Note: the PDK is modified. The flow below ran on IHP SG13G2 with a modified .lib file, in which the cells' delays, pin capacitances and power were randomly rescaled. The results are therefore not those of the original IHP SG13G2. The other PDK files (.lef, .gds, wire RC) are unchanged.

**src/rtl/palette_lut_pipe.sv**
```systemverilog
// palette_lut_pipe: two-stage valid/ready palette decoder mapping (object id, colour index) to 24-bit RGB,
// with a runtime write port. Defining PALETTE_DIM_EN adds the i_dim per-channel right-shift input.
module palette_lut_pipe #(
    parameter int          OBJ_NUM       = 8,
    parameter int          OBJ_W         = 3,
    parameter int          COLOR_W       = 4,
    parameter logic [23:0] DEFAULT_COLOR = 24'hFFFFFF
) (
    input  logic               i_clk,
    input  logic               i_rst_n,
`ifdef PALETTE_DIM_EN
    input  logic [1:0]         i_dim,
`endif
    input  logic               i_pix_valid,
    output logic               o_pix_ready,
    input  logic [OBJ_W-1:0]   i_object_id,
    input  logic [COLOR_W-1:0] i_encoded_color,
    output logic               o_pix_valid,
    input  logic               i_out_ready,
    output logic [23:0]        o_decoded_color,
    output logic               o_obj_hit,
    input  logic               i_wr_en,
    input  logic [OBJ_W-1:0]   i_wr_obj,
    input  logic [COLOR_W-1:0] i_wr_idx,
    input  logic [23:0]        i_wr_rgb,
    output logic               o_wr_ack,
    output logic               o_init_done
);
    localparam int              NUM_ENTRIES = OBJ_NUM * (2 ** COLOR_W);
    localparam int              AW          = (NUM_ENTRIES > 1) ? $clog2(NUM_ENTRIES) : 1;
    localparam logic [OBJ_W:0]  OBJ_LIMIT   = (OBJ_W + 1)'(OBJ_NUM);
    localparam logic [AW-1:0]   LAST_ADDR   = AW'(NUM_ENTRIES - 1);

    typedef enum logic [0:0] {ST_INIT = 1'b0, ST_RUN = 1'b1} state_t;

    state_t             state_r;
    state_t             state_next_s;
    logic [AW-1:0]      cnt_r;
    logic               fill_en_s;
    logic               run_s;
    logic               wr_accept_s;
    logic [AW-1:0]      wr_addr_s;
    logic               adv_s;
    logic               a_valid_r;
    logic [OBJ_W-1:0]   a_obj_r;
    logic [COLOR_W-1:0] a_idx_r;
    logic               rd_hit_s;
    logic [AW-1:0]      rd_addr_s;
    logic [23:0]        rd_rgb_s;
    logic [23:0]        palette_mem [NUM_ENTRIES];

`ifdef PALETTE_DIM_EN
    function automatic logic [23:0] dim_rgb(input logic [23:0] rgb, input logic [1:0] dim);
        dim_rgb = {rgb[23:16] >> dim, rgb[15:8] >> dim, rgb[7:0] >> dim};
    endfunction
`endif

    // FSM state register
    always_ff @(posedge i_clk or negedge i_rst_n) begin
        if (!i_rst_n) begin
            state_r <= ST_INIT;
        end else begin
            state_r <= state_next_s;
        end
    end

    // FSM next-state logic: INIT walks every entry once, RUN is terminal
    always_comb begin
        state_next_s = state_r;
        case (state_r)
            ST_INIT: begin
                if (cnt_r == LAST_ADDR) begin
                    state_next_s = ST_RUN;
                end else begin
                    state_next_s = ST_INIT;
                end
            end
            ST_RUN:  state_next_s = ST_RUN;
            default: state_next_s = ST_INIT;
        endcase
    end

    // FSM output decode
    always_comb begin
        fill_en_s = 1'b0;
        run_s     = 1'b0;
        case (state_r)
            ST_INIT: fill_en_s = 1'b1;
            ST_RUN:  run_s     = 1'b1;
            default: begin
                fill_en_s = 1'b0;
                run_s     = 1'b0;
            end
        endcase
    end

    // Fill counter and init-done flag
    always_ff @(posedge i_clk or negedge i_rst_n) begin
        if (!i_rst_n) begin
            cnt_r       <= '0;
            o_init_done <= 1'b0;
        end else begin
            if (fill_en_s) begin
                cnt_r <= cnt_r + AW'(1);
            end
            o_init_done <= (state_next_s == ST_RUN);
        end
    end

    assign wr_accept_s = run_s && i_wr_en && ({1'b0, i_wr_obj} < OBJ_LIMIT);
    assign wr_addr_s   = AW'({i_wr_obj, i_wr_idx});

    // Palette storage: not reset, the INIT fill reloads it after every reset
    always_ff @(posedge i_clk) begin
        if (fill_en_s) begin
            palette_mem[cnt_r] <= DEFAULT_COLOR;
        end else if (wr_accept_s) begin
            palette_mem[wr_addr_s] <= i_wr_rgb;
        end
    end

    // Write acknowledge pulse
    always_ff @(posedge i_clk or negedge i_rst_n) begin
        if (!i_rst_n) begin
            o_wr_ack <= 1'b0;
        end else begin
            o_wr_ack <= wr_accept_s;
        end
    end

    assign adv_s       = !o_pix_valid || i_out_ready;
    assign o_pix_ready = o_init_done && adv_s;

    // Stage A: capture the accepted pixel request
    always_ff @(posedge i_clk or negedge i_rst_n) begin
        if (!i_rst_n) begin
            a_valid_r <= 1'b0;
            a_obj_r   <= '0;
            a_idx_r   <= '0;
        end else if (adv_s) begin
            a_valid_r <= i_pix_valid && o_pix_ready;
            a_obj_r   <= i_object_id;
            a_idx_r   <= i_encoded_color;
        end
    end

    // Stage B read: re-evaluated every cycle so a held pixel sees fresh writes
    always_comb begin
        rd_hit_s  = ({1'b0, a_obj_r} < OBJ_LIMIT);
        rd_addr_s = '0;
        rd_rgb_s  = DEFAULT_COLOR;
        if (rd_hit_s) begin
            rd_addr_s = AW'({a_obj_r, a_idx_r});
            rd_rgb_s  = palette_mem[rd_addr_s];
        end else begin
            rd_addr_s = '0;
            rd_rgb_s  = DEFAULT_COLOR;
        end
`ifdef PALETTE_DIM_EN
        rd_rgb_s = dim_rgb(rd_rgb_s, i_dim);
`endif
    end

    // Stage B: registered RGB output, held while downstream stalls
    always_ff @(posedge i_clk or negedge i_rst_n) begin
        if (!i_rst_n) begin
            o_pix_valid     <= 1'b0;
            o_decoded_color <= 24'h000000;
            o_obj_hit       <= 1'b0;
        end else if (adv_s) begin
            o_pix_valid <= a_valid_r;
            if (a_valid_r) begin
                o_decoded_color <= rd_rgb_s;
                o_obj_hit       <= rd_hit_s;
            end
        end
    end
endmodule

```
**config.mk**
```make
export PLATFORM = ihp-sg13g2
export DESIGN_NAME = palette_lut_pipe
export DESIGN_NICKNAME = d
export VERILOG_FILES = /design/src/rtl/palette_lut_pipe.sv
export SDC_FILE = /design/constraint.sdc
export NUM_CORES = 2
export LEC_CHECK = 0
export BUFFER_PORTS_ARGS = -buffer_cell sg13g2_buf_4
export CORE_MARGIN = 25
export CORE_UTILIZATION = 59
export DETAILED_ROUTE_END_ITERATION = 12
export GPL_TIMING_DRIVEN = 0
export LIB_FILES = /design/modified/sg13g2_stdcell_typ_1p20V_25C.lib
export PLACE_DENSITY_LB_ADDON = 0.3
export SYNTH_ARGS = -nofsm -noshare
export SYNTH_HDL_FRONTEND = slang
export SYNTH_SLANG_ARGS = --single-unit
```
**constraint.sdc**
```tcl
create_clock -name i_clk -period 1.7 [get_ports i_clk]
set_input_delay 0.51 -clock i_clk [delete_from_list [all_inputs] [get_ports i_clk]]
set_output_delay 0.51 -clock i_clk [all_outputs]
set_load 0.01 [all_outputs]
```
**ihp-sg13g2_excerpts/config.mk**
```make
# Excerpt of ihp-sg13g2/config.mk
# A value set with ?= is a default, which the design's own settings replace.
export DONT_USE_CELLS += \
sg13g2_lgcp_1 \
sg13g2_sighold \
sg13g2_slgcp_1 \
sg13g2_dfrbp_2
export IO_PLACER_V ?= Metal2
export IO_PLACER_H ?= Metal3
export MIN_ROUTING_LAYER    ?= Metal2
export MAX_ROUTING_LAYER    ?= Metal5
```
**ihp-sg13g2_excerpts/tech.lef**
```lef
# Excerpt of ihp-sg13g2/lef/sg13g2_tech.lef
LAYER Metal1
  TYPE ROUTING ;
  DIRECTION HORIZONTAL ;
  PITCH 0.42 ;
  WIDTH 0.16 ;
END Metal1
LAYER Metal2
  TYPE ROUTING ;
  DIRECTION VERTICAL ;
  PITCH 0.48 ;
  WIDTH 0.20 ;
END Metal2
LAYER Metal3
  TYPE ROUTING ;
  DIRECTION HORIZONTAL ;
  PITCH 0.42 ;
  WIDTH 0.20 ;
END Metal3
LAYER Metal4
  TYPE ROUTING ;
  DIRECTION VERTICAL ;
  PITCH 0.48 ;
  WIDTH 0.20 ;
END Metal4
LAYER Metal5
  TYPE ROUTING ;
  DIRECTION HORIZONTAL ;
  PITCH 0.42 ;
  WIDTH 0.20 ;
END Metal5
# Excerpt of ihp-sg13g2/lef/sg13g2_stdcell.lef
SITE CoreSite
  CLASS CORE ;
  SIZE 0.48 BY 3.78 ;
END CoreSite
```
**ihp-sg13g2_excerpts/setRC.tcl**
```tcl
# Excerpt of ihp-sg13g2/setRC.tcl
# kohm/um and pF/um, for estimates until the routed wires are extracted.
set_layer_rc -layer Metal2 -resistance 2.53519E-03 -capacitance 1.69121E-04
set_layer_rc -layer Metal3 -resistance 1.54329E-03 -capacitance 1.82832E-04
set_layer_rc -layer Metal4 -resistance 6.31424E-04 -capacitance 1.66454E-04
set_layer_rc -layer Metal5 -resistance 6.84051E-04 -capacitance 8.57431E-05
set_wire_rc -signal -resistance 2.07259E-03 -capacitance 1.73072E-04
set_wire_rc -clock -resistance 2.48603E-03 -capacitance 1.44812E-04
```
**ihp-sg13g2_excerpts/modified/cells.lib**
```liberty
/* modified .lib (not the original values) */
/* Excerpt of the modified library that the flow read. Cells: for some kinds of gate, the type with
   the most total area after synthesis. It also covers part of the worst setup path after synthesis.
   Delay tables are given for some arcs of that path, cut to the rows and columns near its slews and
   loads. Further tables are examples, with their first few index points only. Everything else is
   left out. */
/* /design/modified/sg13g2_stdcell_typ_1p20V_25C.lib (modified) */
library (sg13g2_stdcell_typ_1p20V_25C) {
  delay_model : table_lookup;
  capacitive_load_unit (1,pf);
  leakage_power_unit : "1pW";
  time_unit : "1ns";
  voltage_unit : "1V";
  nom_voltage : 1.2;
  power_lut_template (POWER_7x7ds1) {
    variable_1 : input_transition_time;
    variable_2 : total_output_net_capacitance;
  }
  lu_table_template (TIMING_DELAY_7x7ds1) {
    variable_1 : input_net_transition;
    variable_2 : total_output_net_capacitance;
  }
  power_lut_template (passive_POWER_7x1ds1) {
    variable_1 : input_transition_time;
  }
  cell (sg13g2_a21oi_2) {
    area : 14.5152;
    cell_leakage_power : 224.367;
    pin (Y) {
      direction : "output";
      function : "!((A1*A2)+B1)";
      max_capacitance : 0.6;
      timing () {
        related_pin : "A1";
        timing_sense : negative_unate;
        timing_type : combinational;
        cell_rise (TIMING_DELAY_7x7ds1) {
          index_1 ("0.0186, 0.0966");
          index_2 ("0.001, 0.0468, 0.078");
          values ( \
            "0.039701, 0.166024, 0.250172", \
            "0.062587, 0.19613, 0.280707" \
          );
        }
      }
    }
    pin (A1) {
      direction : "input";
      capacitance : 0.00447604;
      rise_capacitance : 0.00443374;
      fall_capacitance : 0.00451833;
    }
    pin (A2) {
      direction : "input";
      capacitance : 0.00468182;
      rise_capacitance : 0.00475195;
      fall_capacitance : 0.00461168;
    }
    pin (B1) {
      direction : "input";
      capacitance : 0.00434288;
      rise_capacitance : 0.00445187;
      fall_capacitance : 0.00423389;
    }
  }
  cell (sg13g2_and2_1) {
    area : 9.072;
    cell_leakage_power : 107.336;
    pin (X) {
      direction : "output";
      function : "(A*B)";
      max_capacitance : 0.3;
      timing () {
        related_pin : "B";
        timing_sense : positive_unate;
        timing_type : combinational;
        cell_rise (TIMING_DELAY_7x7ds1) {
          index_1 ("0.0966, 0.174");
          index_2 ("0.001, 0.0234");
          values ( \
            "0.0600514, 0.101134", \
            "0.0724874, 0.114277" \
          );
        }
      }
    }
    pin (A) {
      direction : "input";
      capacitance : 0.00231373;
      rise_capacitance : 0.00231538;
      fall_capacitance : 0.00231207;
    }
    pin (B) {
      direction : "input";
      capacitance : 0.00230787;
      rise_capacitance : 0.00235644;
      fall_capacitance : 0.00225929;
    }
  }
  cell (sg13g2_buf_1) {
    area : 7.2576;
    pin (X) {
      direction : "output";
      function : "A";
      max_capacitance : 0.3;
      timing () {
        related_pin : "A";
        timing_sense : positive_unate;
        timing_type : combinational;
        cell_rise (TIMING_DELAY_7x7ds1) {
          index_1 ("0.0186, 0.0966");
          index_2 ("0.001, 0.0234, 0.039");
          values ( \
            "0.0392637, 0.0910989, 0.125524", \
            "0.0655497, 0.11789, 0.152371" \
          );
        }
      }
    }
    pin (A) {
      direction : "input";
      capacitance : 0.00203705;
      rise_capacitance : 0.00206346;
      fall_capacitance : 0.00201065;
    }
  }
  cell (sg13g2_buf_16) {
    area : 45.36;
    cell_leakage_power : 2161.21;
    pin (X) {
      direction : "output";
      function : "A";
      max_capacitance : 4.8;
      internal_power () {
        related_pin : "A";
        rise_power (POWER_7x7ds1) {
          index_1 ("0.0186, 0.0966, 0.174");
          index_2 ("0.001, 0.3744, 0.624");
          values ( \
            "0.118661, 0.13205, 0.132942", \
            "0.116795, 0.126088, 0.129172", \
            "0.118696, 0.124052, 0.124975" \
          );
        }
      }
    }
    pin (A) {
      direction : "input";
      capacitance : 0.0153449;
      rise_capacitance : 0.0156022;
      fall_capacitance : 0.0150876;
    }
  }
  cell (sg13g2_buf_4) {
    area : 14.5152;
    pin (X) {
      direction : "output";
      function : "A";
      max_capacitance : 1.2;
      timing () {
        related_pin : "A";
        timing_sense : positive_unate;
        timing_type : combinational;
        cell_rise (TIMING_DELAY_7x7ds1) {
          index_1 ("0.0186, 0.0966, 0.174");
          index_2 ("0.001, 0.0936");
          values ( \
            "0.0559815, 0.115713", \
            "0.088924, 0.14959", \
            "0.112235, 0.174854" \
          );
        }
      }
    }
    pin (A) {
      direction : "input";
      capacitance : 0.00333193;
      rise_capacitance : 0.00347328;
      fall_capacitance : 0.0031906;
    }
  }
  cell (sg13g2_dfrbpq_1) {
    area : 48.9888;
    cell_leakage_power : 474.78;
    pin (Q) {
      direction : "output";
      function : "IQ";
      max_capacitance : 0.3;
      timing () {
        related_pin : "CLK";
        timing_sense : non_unate;
        timing_type : rising_edge;
        cell_rise (TIMING_DELAY_7x7ds1) {
          index_1 ("0.0186, 0.0966");
          index_2 ("0.001, 0.0234");
          values ( \
            "0.110982, 0.157305", \
            "0.137657, 0.184388" \
          );
        }
      }
    }
    pin (CLK) {
      direction : "input";
      capacitance : 0.00232653;
      rise_capacitance : 0.00249425;
      fall_capacitance : 0.00213085;
      internal_power () {
        rise_power (passive_POWER_7x1ds1) {
          index_1 ("0.0186, 0.0966");
          values ( \
            "0.0113782, 0.0109803" \
          );
        }
      }
    }
    pin (D) {
      direction : "input";
      capacitance : 0.00119248;
      rise_capacitance : 0.00118401;
      fall_capacitance : 0.00120096;
    }
    pin (RESET_B) {
      direction : "input";
      capacitance : 0.00427279;
      rise_capacitance : 0.00428114;
      fall_capacitance : 0.00426584;
    }
    ff (IQ,IQN) {
      clear : "RESET_B'";
      clocked_on : "CLK";
      next_state : "D";
    }
  }
  cell (sg13g2_inv_1) {
    area : 5.4432;
    cell_leakage_power : 76.8639;
    pin (Y) {
      direction : "output";
      function : "!(A)";
      max_capacitance : 0.3;
      timing () {
        related_pin : "A";
        timing_sense : negative_unate;
        timing_type : combinational;
        cell_rise (TIMING_DELAY_7x7ds1) {
          index_1 ("0.0186, 0.0966");
          index_2 ("0.001, 0.0234");
          values ( \
            "0.0113106, 0.0466933", \
            "0.0219084, 0.0700585" \
          );
        }
      }
    }
    pin (A) {
      direction : "input";
      capacitance : 0.00289612;
      rise_capacitance : 0.00294839;
      fall_capacitance : 0.00284387;
    }
  }
  cell (sg13g2_mux4_1) {
    area : 38.1024;
    cell_leakage_power : 544.021;
    pin (X) {
      direction : "output";
      function : "(A0*(!S0*!S1))+(A1*(S0*!S1))+(A2*(!S0*S1))+(A3*(S0*S1))";
      max_capacitance : 0.3;
      timing () {
        related_pin : "A0";
        timing_sense : positive_unate;
        timing_type : combinational;
        cell_rise (TIMING_DELAY_7x7ds1) {
          index_1 ("0.0186, 0.0966");
          index_2 ("0.001, 0.0234, 0.039");
          values ( \
            "0.0934952, 0.147679, 0.178257", \
            "0.115903, 0.170179, 0.200768" \
          );
        }
      }
      internal_power () {
        related_pin : "S1";
        rise_power (POWER_7x7ds1) {
          index_1 ("0.0186, 0.0966");
          index_2 ("0.001, 0.0234, 0.039");
          values ( \
            "0.00907249, 0.00943752, 0.00949327", \
            "0.00943044, 0.00987257, 0.00990161" \
          );
        }
      }
    }
    pin (A0) {
      direction : "input";
      capacitance : 0.00194768;
      rise_capacitance : 0.00197812;
      fall_capacitance : 0.00191724;
    }
    pin (A1) {
      direction : "input";
      capacitance : 0.00193182;
      rise_capacitance : 0.00196038;
      fall_capacitance : 0.00190326;
    }
    pin (A2) {
      direction : "input";
      capacitance : 0.00194674;
      rise_capacitance : 0.00197596;
      fall_capacitance : 0.00191751;
    }
    pin (A3) {
      direction : "input";
      capacitance : 0.00198997;
      rise_capacitance : 0.00201837;
      fall_capacitance : 0.00196155;
    }
    pin (S0) {
      direction : "input";
      capacitance : 0.00577415;
      rise_capacitance : 0.00688146;
      fall_capacitance : 0.00466683;
    }
    pin (S1) {
      direction : "input";
      capacitance : 0.00351263;
      rise_capacitance : 0.00355131;
      fall_capacitance : 0.00347396;
    }
  }
  cell (sg13g2_nand2_1) {
    area : 7.2576;
    cell_leakage_power : 68.2463;
    pin (Y) {
      direction : "output";
      function : "!(A*B)";
      max_capacitance : 0.3;
    }
    pin (A) {
      direction : "input";
      capacitance : 0.00190471;
      rise_capacitance : 0.00193224;
      fall_capacitance : 0.00187719;
    }
    pin (B) {
      direction : "input";
      capacitance : 0.00196556;
      rise_capacitance : 0.00204338;
      fall_capacitance : 0.00188773;
    }
  }
  cell (sg13g2_nand2b_1) {
    area : 9.072;
    pin (Y) {
      direction : "output";
      function : "!(!A_N*B)";
      max_capacitance : 0.3;
      timing () {
        related_pin : "A_N";
        timing_sense : positive_unate;
        timing_type : combinational;
        cell_rise (TIMING_DELAY_7x7ds1) {
          index_1 ("0.0186, 0.0966");
          index_2 ("0.001, 0.0234");
          values ( \
            "0.035942, 0.0811185", \
            "0.0589544, 0.104525" \
          );
        }
      }
    }
    pin (A_N) {
      direction : "input";
      capacitance : 0.00147984;
      rise_capacitance : 0.00149959;
      fall_capacitance : 0.00146009;
    }
    pin (B) {
      direction : "input";
      capacitance : 0.00199674;
      rise_capacitance : 0.00207485;
      fall_capacitance : 0.00191865;
    }
  }
  cell (sg13g2_nor2_1) {
    area : 7.2576;
    cell_leakage_power : 66.3388;
    pin (Y) {
      direction : "output";
      function : "!(A+B)";
      max_capacitance : 0.3;
      timing () {
        related_pin : "A";
        timing_sense : negative_unate;
        timing_type : combinational;
        cell_rise (TIMING_DELAY_7x7ds1) {
          index_1 ("0.0186, 0.0966, 0.174");
          index_2 ("0.001, 0.0234, 0.039");
          values ( \
            "0.0213934, 0.0881877, 0.133975", \
            "0.0334614, 0.10406, 0.150002", \
            "0.0400187, 0.11791, 0.164437" \
          );
        }
      }
    }
    pin (A) {
      direction : "input";
      capacitance : 0.00243254;
      rise_capacitance : 0.00240974;
      fall_capacitance : 0.00245534;
    }
    pin (B) {
      direction : "input";
      capacitance : 0.00233525;
      rise_capacitance : 0.00239422;
      fall_capacitance : 0.00227627;
    }
  }
  cell (sg13g2_o21ai_1) {
    area : 9.072;
    cell_leakage_power : 174.763;
    pin (Y) {
      direction : "output";
      function : "!((A1+A2)*B1)";
      max_capacitance : 0.3;
      timing () {
        related_pin : "A1";
        timing_sense : negative_unate;
        timing_type : combinational;
        cell_rise (TIMING_DELAY_7x7ds1) {
          index_1 ("0.0186, 0.0966");
          index_2 ("0.001, 0.0234");
          values ( \
            "0.0494627, 0.165484", \
            "0.0705577, 0.189464" \
          );
        }
      }
    }
    pin (A1) {
      direction : "input";
      capacitance : 0.00286582;
      rise_capacitance : 0.00294455;
      fall_capacitance : 0.00278708;
    }
    pin (A2) {
      direction : "input";
      capacitance : 0.00283951;
      rise_capacitance : 0.00299841;
      fall_capacitance : 0.00268061;
    }
    pin (B1) {
      direction : "input";
      capacitance : 0.00272819;
      rise_capacitance : 0.00280468;
      fall_capacitance : 0.00265169;
    }
  }
  cell (sg13g2_or2_1) {
    area : 9.072;
    cell_leakage_power : 113.746;
    pin (X) {
      direction : "output";
      function : "(A+B)";
      max_capacitance : 0.3;
      timing () {
        related_pin : "A";
        timing_sense : positive_unate;
        timing_type : combinational;
        cell_rise (TIMING_DELAY_7x7ds1) {
          index_1 ("0.0186, 0.0966");
          index_2 ("0.001, 0.0234");
          values ( \
            "0.0326927, 0.0709578", \
            "0.0542476, 0.0928162" \
          );
        }
      }
    }
    pin (A) {
      direction : "input";
      capacitance : 0.00214781;
      rise_capacitance : 0.00213959;
      fall_capacitance : 0.00215603;
    }
    pin (B) {
      direction : "input";
      capacitance : 0.00199849;
      rise_capacitance : 0.0020436;
      fall_capacitance : 0.00195338;
    }
  }
  cell (sg13g2_tiehi) {
    area : 7.2576;
    cell_leakage_power : 73.7439;
    pin (L_HI) {
      direction : "output";
      function : "1";
    }
  }
  cell (sg13g2_xnor2_1) {
    area : 14.5152;
    cell_leakage_power : 183.081;
    pin (Y) {
      direction : "output";
      function : "!(A^B)";
      max_capacitance : 0.3;
      timing () {
        related_pin : "A";
        timing_sense : non_unate;
        timing_type : combinational;
        cell_rise (TIMING_DELAY_7x7ds1) {
          index_1 ("0.0186, 0.0966, 0.174");
          index_2 ("0.001, 0.0234, 0.039");
          values ( \
            "0.0522203, 0.178958, 0.265293", \
            "0.0786603, 0.20984, 0.296524", \
            "0.0950853, 0.236512, 0.323945" \
          );
        }
      }
    }
    pin (A) {
      direction : "input";
      capacitance : 0.00579044;
      rise_capacitance : 0.00582463;
      fall_capacitance : 0.00575626;
    }
    pin (B) {
      direction : "input";
      capacitance : 0.00524096;
      rise_capacitance : 0.0052629;
      fall_capacitance : 0.00521902;
    }
  }
}
```
(results with the modified .lib)
# Word level (Yosys, flattened, before mapping)
# Memories as Yosys holds them, arrays and structs flattened. A register that Yosys moved wholly into a read port is not among the register bits.
# Cells that the tools add are included.
[totals]
regBits = 19
latchBits = 0
mem_bits_rw = 3072
rom_bits = 0
in_bits = 43
output_inout_bits = 29
elab_cells = 30
n_memories = 1
[memory_table]
columns = ["memory", "words", "word_bits", "read_ports", "rd_ports_with_merged_regs", "write_ports", "line", "text"]
rows = [
  ["palette_mem", 128, 24, 1, 1, 1, "50", "logic [23:0] palette_mem [NUM_ENTRIES];"],
]
[classes]
n_addsub = 1
multipliers = 0
div = 0
magnitude_cmp = 0
n_eq_ne = 1
n_shift = 0
n_mux = 10
bitwise_logic = 1
n_reduce_logical = 8
[ops]
columns = ["op", "count"]
rows = [
  ["2-to-1 mux 24 bit", 1],
  ["OR reduction 24 bit", 1],
  ["adder 7 x 1 -> 7 bit (second input constant)", 1],
  ["equality test 7 bit (second input constant)", 1],
  ["2-to-1 mux 1 bit", 7],
  ["2-to-1 mux 7 bit", 1],
  ["logical AND 1 bit", 3],
  ["logical NOT 1 bit", 2],
  ["one-hot mux 1 bit (2 select lines)", 1],
  ["AND reduction 2 bit", 1],
  ["logical OR 1 bit", 1],
  ["NOT 1 bit", 1],
]

# Longest topological paths before layout
[logic_depth]
word_depth = 7
depth_mapped = 14
depth_no_buf = 7

# Least setup slack after synthesis
# OpenSTA, ideal clock, no wires.
[synth_timing]
path_kind = "input -> output"
start = "input port i_out_ready"
end = "output port o_pix_ready"
arrival_ps = 847
required_ps = 1190
setup_slack_ps = 343
cell_stages = 5
n_path_buf = 3
path_cell_list = "nand2b_1 buf_1 buf_4 buf_1 and2_1"
[synth_via]
elab_chain_len = 2
[synth_rtl]
columns = ["element", "line", "text"]
rows = [
  ["start: declaration", "19", "input logic i_out_ready,"],
  ["logical OR 1 bit", "131", "assign adv_s = !o_pix_valid || i_out_ready;"],
  ["logical AND 1 bit", "132", "assign o_pix_ready = o_init_done && adv_s;"],
  ["end: declaration", "15", "output logic o_pix_ready,"],
]
# Every way passes these cells.

# Use of the excerpt's cells after synthesis
[synth_cells_by_type]
columns = ["cell_type", "count", "total_area_um2"]
rows = [
  ["dfrbpq_1", 3115, 152600.1],
  ["mux4_1", 774, 29491.3],
  ["buf_16", 377, 17100.7],
  ["o21ai_1", 1661, 15068.6],
  ["nor2_1", 1676, 12163.7],
  ["nand2_1", 1666, 12091.2],
  ["a21oi_2", 662, 9609.1],
  ["buf_4", 258, 3744.9],
  ["nand2b_1", 115, 1043.3],
  ["buf_1", 58, 420.9],
  ["and2_1", 43, 390.1],
  ["inv_1", 15, 81.6],
  ["or2_1", 8, 72.6],
  ["xnor2_1", 4, 58.1],
  ["tiehi", 1, 7.3],
  ["other types (25)", 2470, 31977.3],
  ["all cells", 12903, 285920.7],
]

# Worst setup path after synthesis, arc by arc
# OpenSTA, ideal clock, no wires.
[synth_path_start]
path_kind = "input -> output"
port_arrival_ns = 0.5100
[synth_path_arcs]
columns = ["cell_type", "arc", "edge_in_out", "input_slew_ns", "output_load_pF", "cell_delay_ns", "t_out_ns"]
rows = [
  ["nand2b_1", "A_N to Y", "rise to rise", 0.0000, 0.0021, 0.0326, 0.5426],
  ["buf_1", "A to X", "rise to rise", 0.0183, 0.0055, 0.0496, 0.5922],
  ["buf_4", "A to X", "rise to rise", 0.0259, 0.0205, 0.0716, 0.6638],
  ["buf_1", "A to X", "rise to rise", 0.0299, 0.0284, 0.1060, 0.7698],
  ["and2_1", "B to X", "rise to rise", 0.0978, 0.0100, 0.0768, 0.8466],
]
[synth_capture]
arrival_ns = 0.8466
required_ns = 1.1900
setup_slack_ns = 0.3434

(results with the modified .lib)
==> metrics.cfg <==
[grt]
grt_pass1_wl_um=1560000
antenna_found_initial=17
grt_start_max_net_pins=17
overflow=0
grt_usage=0.277
grt_pass1_vias=125000

[synth]
ys.warnings.count=1
synth_area_sq_um=286000
synthFlopType=dfrbpq_1
ys_seq_elements=3115
synthCells=12900
synth.distinct_cells=40
synth-seq-area-share=0.534
synth.avg_cell_area_sq_um=22.2

[worst_setup_path]
startpoint_type=flip-flop
crit_path_start=a_idx_r[0]
arrival_ps=2310
critPathRequiredTime_ps=1980
critPathCaptureType=flip-flop
cp_max_fo=8
criticalPathCategory=flip-flop to flip-flop
reg2reg_depth=13
r2r-start=a_idx_r[0]

[cells_and_area]
area_growth_pct=24.8
postLayoutCellArea_sq_um=357000
drive_above_1_share=0.206
layout.cells.non_filler=18200
layout_common_cells=dfrbpq_1 (3110), tiehi (3072), nor2_1 (1668)
layout_commonest_cell=dfrbpq_1
nets=18200
fin_util=0.742

[floorplanning]
die_y_um=746
taps=0
io_pins=72
core_sq_um=481000
die-area_sq_um=557000
start_util=0.594
num_rows=183
die_w_um=746

[sta]
whs_ps=187
fin_crit_ps=2020
fmax_mhz=494
tightest_slew_ps=588
finalSetupViolCount=57
timing.final.max_slew_violations=0
drv_fanout=7
hold_violations=0
finalCritPeriodShare=1.19
rsz0062_at_grt=true
fin_ws_ps=-323
finalClockSkew_ps=24.1
maxSlewHeadroom=0.766

[status]
violations=fanout limit, setup timing
run_status=complete, but fails checks

[clocking]
cts-hold-fix-buffers=0
cts_inserted_buffers=471
clkSlewWorstSetupHoldPaths_ps=20
tritoncts=done
cts_max_path_buffers=4
cts_max_level=6
cts_root_buf=buf_16
worstSkewPairLatency_ps=380
clock_sinks=3115

[detailed_routing]
wl_per_cell_um=69.7
ant_nets=0
via_count=147000
drt-initial-drc-count=26600
avgViaCountPerCell=8.06
drc_errors=0
firstDrtPassIters=13
wirelength_um=1270000

[placed_design]
place_area_sq_um=319000
dp.cells=17300
port_buffers=64
gp_congestion=0.704
dp.final_hpwl_um=974000

[min_path]
whs_path_depth=2
worst_hold_startpoint=palette_mem[75][7]
hold_class=flip-flop to flip-flop

[power_and_ir_drop]
power_density_nw_per_um2=560
peakVddDrop_mv=26.2
power.leakage_nw=14400

[flow_run]
drv_cap=0

Yosys cell counts, types with 46 or more instances:
cell      number  area share
nand2_2       65      0.0025
nor3_1        49      0.0016
o21ai_1     1661       0.053
a22oi_1      137      0.0052
a21oi_1      940       0.030
mux2_1       106      0.0067
buf_8        520       0.043
mux4_1       774        0.10
a21oi_2      662       0.034
nand2b_1     115      0.0036
buf_4        258       0.013
dfrbpq_1    3115        0.53
nand2_1     1666       0.042
a221oi_1      48      0.0024
buf_1         58      0.0015
buf_2        337       0.011
buf_16       377       0.060
nand3_1       53      0.0017
nand4_1       56      0.0021
nor2b_1       46      0.0015
nor2_1      1676       0.043
stage by stage:
stage | setup TNS, ps | total power, mW | setup slack [ps]
2_1_floorplan | 0 | 103 | 343
3_3_place_gp | -7000 | 106 | -481
3_5_place_dp | -2048070 | 107 | -2190
4_1_cts | -712 | 196 | -173
5_1_grt | -2410 | 200 | -168
6_report | -4030 | 200 | -323
logic make-up after synthesis:
logic type	after synthesis	share of synthesized area
flip-flops	3115	0.534
XOR/XNOR	7	0.000355
AND/OR/NAND/NOR	3872	0.103
AO/OA/AOI/OAI	3459	0.124
multiplexers	882	0.110
buffers and inverters	1567	0.128
other	1	0.0000254
sequential cells by signal, summed over array words and instances, names as in the netlist:
name             count
a_idx_r              4
a_obj_r              3
a_valid_r            1
cnt_r                7
o_decoded_color     24
o_init_done          1
o_obj_hit            1
o_pix_valid          1
o_wr_ack             1
palette_mem       3072
layout make-up:
class,instances,area [sq um]
fill,18100,124000
tie,3072,22300
sequential,3115,153000
multi-input combinational,8220,97100
timing repair buffer,1735,23600
antenna,38,207
clock buffer,490,22200
clock inverter,1,7.26
inverter,17,107
buffer,1531,38900
layer usage:
metal / vias up / GRT usage / share of wire / wire (um)
Metal5: - / 0.0375 / 0.070 / 89000
Metal4: 4689 / 0.127 / 0.21 / 266000
Metal3: 17400 / 0.431 / 0.39 / 498000
Metal2: 69100 / 0.529 / 0.33 / 417000
Metal1: 55700 / - / - / -
critical path, cell delays in order (launching register included):
cell and delay (ps):
dfrbpq_1 130, buf_8 70, buf_16 60, buf_1 90
buf_8 100, buf_8 130, buf_4 150, buf_8 140
mux4_1 80, mux2_2 100, nor2_1 50, o21ai_1 300
nand4_1 370, nand4_1 70
what timing repair did:
item	CTS	global route
gates resized for setup	1333	450
endpoints found under the setup margin	3065	1162
setup buffers	201	233
pin swaps	133	118
worst paths after layout:
path                                       end  slack, ps
max                         o_decoded_color[0]       -320
min                         palette_mem[75][7]        190
max reg2reg                 o_decoded_color[0]       -320
min reg2reg                 palette_mem[75][7]        190
max in group asynchronous  o_decoded_color[18]        510
min in group asynchronous          o_init_done        660
report_power, final:
part | total, mW | switching, mW | internal (mW)
logic | 11.7 | 5.84 | 5.81
clock network | 89.9 | 22.0 | 67.9
registers | 98.2 | 0.00832 | 98.2
(Power assumes the default switching activity.)
